[src/rtl/instr_mem_loader_pkg.sv]
// Shared types and constants for the instruction memory loader:
// FSM encoding, default geometry and the header range check.
package instr_mem_loader_pkg;

  localparam int INSTR_W        = 32;
  localparam int BYTES_PER_WORD = INSTR_W / 8;
  localparam int DEF_ADDR_W     = 8;
  localparam int DEF_MAX_WORDS  = 64;

  typedef enum logic [2:0] {
    ST_IDLE  = 3'd0,
    ST_HDR   = 3'd1,
    ST_LOAD  = 3'd2,
    ST_WRITE = 3'd3,
    ST_DONE  = 3'd4
  } state_t;

  // A header byte is a word count; zero or anything above the RAM size is rejected.
  function automatic logic hdr_ok(input logic [7:0] n, input int max_words);
    return (n != 8'd0) && ({24'd0, n} <= 32'(max_words));
  endfunction

endpackage

[src/rtl/instr_mem_loader_byte_to_word_packer.sv]
// Collects four stream bytes into one little-endian 32-bit word. The finished
// word is only updated when the fourth byte arrives, so it holds between words.
module instr_mem_loader_byte_to_word_packer
  import instr_mem_loader_pkg::*;
(
  input  logic               clk,
  input  logic               rst,
  input  logic               clear,
  input  logic               byte_en,
  input  logic [7:0]         byte_data,
  output logic               word_valid,
  output logic [INSTR_W-1:0] word,
  output logic [1:0]         byte_idx
);

  logic [1:0]         cnt_q;
  logic [23:0]        asm_q;
  logic [INSTR_W-1:0] word_q;

  // Strobes in the cycle whose rising edge accepts the last byte of a word.
  assign word_valid = byte_en && (cnt_q == 2'd3);
  assign word       = word_q;
  assign byte_idx   = cnt_q;

  always_ff @(posedge clk) begin
    if (rst) begin
      cnt_q  <= 2'd0;
      asm_q  <= 24'd0;
      word_q <= '0;
    end else if (clear) begin
      cnt_q <= 2'd0;
    end else if (byte_en) begin
      case (cnt_q)
        2'd0: asm_q[7:0]   <= byte_data;
        2'd1: asm_q[15:8]  <= byte_data;
        2'd2: asm_q[23:16] <= byte_data;
        default: word_q    <= {byte_data, asm_q};
      endcase
      cnt_q <= cnt_q + 2'd1;
    end
  end

endmodule

[src/rtl/instr_mem_loader.sv]
// Loads a program from a byte stream into the instruction RAM while holding
// the core in reset. Stream format: one count byte N, then N little-endian words.
module instr_mem_loader
  import instr_mem_loader_pkg::*;
#(
  parameter int                ADDR_W    = DEF_ADDR_W,
  parameter int                MAX_WORDS = DEF_MAX_WORDS,
  parameter logic [ADDR_W-1:0] BASE_ADDR = '0
) (
  input  logic               clk,
  input  logic               rst,
  input  logic               start,
  input  logic               byte_valid,
  input  logic [7:0]         byte_data,
  output logic               byte_ready,
  output logic               mem_we,
  output logic [ADDR_W-1:0]  mem_wa,
  output logic [INSTR_W-1:0] mem_wd,
  output logic               busy,
  output logic               done,
  output logic               err,
  output logic               cpu_rst
);

  state_t              state_q;
  state_t              state_d;
  logic [7:0]          words_q;
  logic [ADDR_W-1:0]   mem_wa_q;
  logic                done_q;
  logic                err_q;

  logic                accept;
  logic                sess_start;
  logic                hdr_load;
  logic                wr_step;
  logic                set_done;
  logic                set_err;

  logic                pk_word_valid;
  logic [INSTR_W-1:0]  pk_word;
  logic [1:0]          pk_byte_idx;

  // Handshake: a byte moves on a rising edge with byte_valid && byte_ready.
  // byte_ready depends on the state register only, never on byte_valid.
  assign byte_ready = (state_q == ST_HDR) || (state_q == ST_LOAD);
  assign accept     = byte_valid && byte_ready;

  instr_mem_loader_byte_to_word_packer u_packer (
    .clk        (clk),
    .rst        (rst),
    .clear      (sess_start),
    .byte_en    (accept && (state_q == ST_LOAD)),
    .byte_data  (byte_data),
    .word_valid (pk_word_valid),
    .word       (pk_word),
    .byte_idx   (pk_byte_idx)
  );

  always_ff @(posedge clk) begin
    if (rst) state_q <= ST_IDLE;
    else     state_q <= state_d;
  end

  always_comb begin
    state_d    = state_q;
    mem_we     = 1'b0;
    busy       = 1'b0;
    sess_start = 1'b0;
    hdr_load   = 1'b0;
    wr_step    = 1'b0;
    set_done   = 1'b0;
    set_err    = 1'b0;
    case (state_q)
      ST_IDLE, ST_DONE: begin
        if (start) begin
          state_d    = ST_HDR;
          sess_start = 1'b1;
        end
      end
      ST_HDR: begin
        busy = 1'b1;
        if (accept) begin
          if (hdr_ok(byte_data, MAX_WORDS)) begin
            state_d  = ST_LOAD;
            hdr_load = 1'b1;
          end else begin
            state_d = ST_DONE;
            set_err = 1'b1;
          end
        end
      end
      ST_LOAD: begin
        busy = 1'b1;
        if (pk_word_valid) state_d = ST_WRITE;
      end
      ST_WRITE: begin
        busy    = 1'b1;
        mem_we  = 1'b1;
        wr_step = 1'b1;
        if (words_q == 8'd1) begin
          state_d  = ST_DONE;
          set_done = 1'b1;
        end else begin
          state_d = ST_LOAD;
        end
      end
      default: state_d = ST_IDLE;
    endcase
  end

  // Address and counter advance on the edge that ends the WRITE cycle, so
  // mem_wa/mem_wd are stable for the whole write pulse.
  always_ff @(posedge clk) begin
    if (rst) begin
      words_q  <= 8'd0;
      mem_wa_q <= BASE_ADDR;
      done_q   <= 1'b0;
      err_q    <= 1'b0;
    end else begin
      if (sess_start) begin
        mem_wa_q <= BASE_ADDR;
        done_q   <= 1'b0;
        err_q    <= 1'b0;
      end
      if (hdr_load) words_q <= byte_data;
      if (set_err)  err_q   <= 1'b1;
      if (wr_step) begin
        mem_wa_q <= mem_wa_q + ADDR_W'(BYTES_PER_WORD);
        words_q  <= words_q - 8'd1;
      end
      if (set_done) done_q <= 1'b1;
    end
  end

  assign mem_wa  = mem_wa_q;
  assign mem_wd  = pk_word;
  assign done    = done_q;
  assign err     = err_q;
  assign cpu_rst = busy;

endmodule

[config.mk]
export PLATFORM = ihp-sg13g2
export DESIGN_NAME = instr_mem_loader
export DESIGN_NICKNAME = d
export VERILOG_FILES = /design/src/rtl/instr_mem_loader_pkg.sv /design/src/rtl/instr_mem_loader_byte_to_word_packer.sv /design/src/rtl/instr_mem_loader.sv
export SDC_FILE = /design/constraint.sdc
export NUM_CORES = 1
export LEC_CHECK = 0
export BUFFER_PORTS_ARGS = -buffer_cell sg13g2_buf_2
export CAP_MARGIN = 20
export CORE_UTILIZATION = 57
export CTS_CLUSTER_SIZE = 8
export DETAILED_ROUTE_END_ITERATION = 8
export MAX_ROUTING_LAYER = Metal4
export PLACE_DENSITY_LB_ADDON = 0.15
export RECOVER_POWER = 50
export SETUP_SLACK_MARGIN = 0.5
export SYNTH_ARGS = -nofsm -noshare
export SYNTH_HDL_FRONTEND = slang
export SYNTH_HIERARCHICAL = 1
export SYNTH_SLANG_ARGS = --single-unit
[constraint.sdc]
create_clock -name clk -period 1.8 [get_ports clk]
set_clock_uncertainty 0.05 [all_clocks]
set_input_delay 0.09 -clock clk [delete_from_list [all_inputs] [get_ports clk]]
set_output_delay 0.09 -clock clk [all_outputs]
set_load 0.02 [all_outputs]
==> summary.txt <==
Drt
  • Average wire per standard cell: 21.7 um
  • Initial DRT Pass Iterations: 4
  • Highest Signal Layer: Metal4
  • Metal3 wire length: 4640 um
  • Wl on Metal2: 6420 um
  • Vias per cell: 5.12
  • # DRC: 0
  • Drt total wl: 11200 um
  • Final ANT Viol Nets: 0
  • DR iter-0 viols: 103
  • Routed via count: 2635
  • Wire length on Metal4: 113 um

Critical path
  • Startpoint types: register
  • CP Capture Type: register
  • CP Data Required Time: 1.96 ns
  • Setup Crit Path Kind: reg2reg
  • Arrival time worst endpoint: 1.52 ns
  • Worst setup startpoint: state_q[0]
  • Crit path max fanout: 8
  • Origin of the critical flop-to-flop path: state_q[0]

Hold path
  • Worst Hold Launch: byte_data[6]
  • Hold Crit Class: in2reg

Cells and area
  • Most common cell after layout, fill and taps aside: tiehi
  • Post-Layout Cell Count: 515
  • Diode count: 0
  • Fraction of layout cells with a size suffix above 1: 9.13%
  • Fillers: 529
  • Nets: 526
  • Area grow syn2layout: 22.6%
  • Commonest non-fill, non-tap cells in the layout: 77 x tiehi, 76 x dfrbpq_1, 74 x buf_1

Global routing
  • Gr ovfl total: 0
  • Vias in the first global route: 2837
  • First-pass GRT wire length: 18400 um
  • Global-route usage over all layers: 10.8%
  • Largest net degree at the start of global routing: 17
  • Initial antenna violation count: 0

Yosys
  • Register area share after synthesis: 55.1%
  • Syn Inst Count: 337
  • Synthesized flop and latch total: 77
  • Syn Std Cell Area: 6840 um^2
  • Yosys cell types: 35
  • Post-Syn Area per Cell: 20.3 um^2
  • Synth Warn #: 4

Floorplanning
  • Full die area: 20900 um^2
  • Die extent in y: 145 um
  • Core area: 11500 um^2
  • Ports: 58
  • Num rows: 28
  • Initial Utilization: 59.3%
  • Tapcell count: 0
  • Die width: 145 um

Timing
  • Slew Limit Headroom: 88.0%
  • RSZ-0062 raised after global routing: true
  • Final WS setup: 0.442 ns
  • Slew Limit Fails: 0
  • Pins over their fanout limit: 1
  • Fin Setup TNS: 0 ns
  • Slew @ Worst Pin: 0.301 ns
  • Setup violators final: 0
  • Fin. Hold Viols: 0
  • Min Clock Period, post-route: 1.36 ns
  • Fmax: 736 MHz
  • Period utilisation layout: 75.4%

Clock tree
  • Clock slew at reported path FFs: 0.03 ns
  • CTS tree: done
  • Worst skew pair latency: 0.33 ns
  • Clock Root Buffer: buf_4
  • H-tree depth: 4
  • Sink Count: 77
  • CTS buffer count: 17
  • Maximum clock path buffer count: 2

Power and ir drop
  • Sw frac: 14.5%
  • Pint: 3040 uW
  • Comb pwr share: 3.6%
  • Pwr Density: 424 nW/um^2
  • P_leak: 0.244 uW
  • Clock share of power: 30.9%
  • Sequential power share: 65.5%
  • Sw Pwr: 516 uW
  • Peak supply drop: 7210 uV

Outcome
  • Status: complete, but fails checks
  • Failing checks: fanout limit

Place
  • Post-DP HPWL: 8420 um
  • I/O Buffers: 55
  • GPL Wtd Cong: 0.629
  • Post-Place Cells: 469
  • Pre-CTS worst setup slack: 0.199 ns

Run
  • Max_cap viols: 0
==> state kept, by name (all words and copies together), names as in the netlist <==
| name | cells |
|---|---|
| u_packer/word | 32 |
| u_packer/asm_q | 24 |
| words_q | 8 |
| mem_wa | 6 |
| state_q | 3 |
| u_packer/byte_idx | 2 |
| done | 1 |
| err | 1 |
==> Yosys cell counts, drive strengths merged <==
cell,n,share of area (%)
nand2,9,1.0
dfrbpq,77,55
a21o,1,0.19
and2,3,0.40
nor2b,68,9.1
and3,2,0.37
tiehi,2,0.21
nand2b,5,0.66
nor4,5,1.1
xnor2,3,0.64
or4,1,0.21
or2,5,0.66
mux2,59,16
nand3,12,1.6
buf,21,4.7
nor2,16,1.7
or3,1,0.19
inv,8,0.64
a22oi,7,1.1
nand3b,4,0.74
nand4,1,0.16
tielo,1,0.11
xor2,2,0.42
a21oi,16,2.2
nor3,3,0.40
o21ai,5,0.66
==> layout make-up <==
class | count | area, um^2 | area share, %
Tie cell | 79 | 573 | 6.84
Inverter | 8 | 43.5 | 0.519
Sequential cell | 77 | 3770 | 45.0
Multi-Input combinational cell | 228 | 2680 | 31.9
Timing Repair Buffer | 103 | 913 | 10.9
Clock inverter | 3 | 16.3 | 0.195
Clock buffer | 17 | 392 | 4.67
==> power by group through the flow <==
stage	Combinational, uW	Clock, uW	Sequential (uW)
finish	127	1100	2330
global route	144	1200	2330
CTS	124	1130	2330
detailed placement	114	0	2350
global placement	112	0	2350
floorplan	78.6	0	2350
==> logic make-up after synthesis <==
family / synth area share, %
AOI/OAI and AO/OA: 4.16
xor gates and xnor gates: 1.06
buffers and inverters: 5.38
DFF: 55.1
muxes: 15.7
other: 0.318
and+or+nand+nor: 18.3
==> critical path, cell delays in order, from the launching register on <==
cell,delay (ns)
dfrbpq_1,0.25
nor2_1,0.14
nand2_1,0.10
inv_1,0.15
nor2_1,0.10
nand2_2,0.04
buf_1,0.21
mux2_1,0.21
==> worst paths after layout <==
kind                                          end  slack [ns]  cells after the start
worst max-delay path            u_packer/asm_q[0]        0.44                      7
worst min register to register                err        0.25                      2
worst min-delay path                   words_q[6]        0.03                      4
worst max register to register  u_packer/asm_q[0]        0.44                      7
==> per-layer routing <==
layer,vias to the layer above,global-route usage (%)
Metal4,0,0.0438
Metal5,-,-
Metal2,1119,20.7
Metal3,38,11.5
Metal1,1478,-
==> through the flow <==
stage / instance area [um^2] / utilization, % / hold WS, ns / power [uW]
after global routing: 8390 / 72.7 / 0.0186 / 3670
final: 8390 / 72.7 / 0.0266 / 3560
after floorplan: 7400 / - / 0.180 / 2430
after detailed placement: 7730 / 67.0 / 0.248 / 2470
after CTS: 8390 / 72.8 / 0.000820 / 3580
after global placement: 7730 / 67.0 / 0.245 / 2470
==> timing repair <==
action / in CTS / in global routing
setup endpoints to repair: 67 / 67
hold buffers: 7 / 1
endpoints found under the hold margin: 7 / 1
setup buffers: 10 / 8
pin swaps: 2 / 2
gates resized for setup: 13 / 10
No activity file was read; power rests on OpenSTA's default activity.
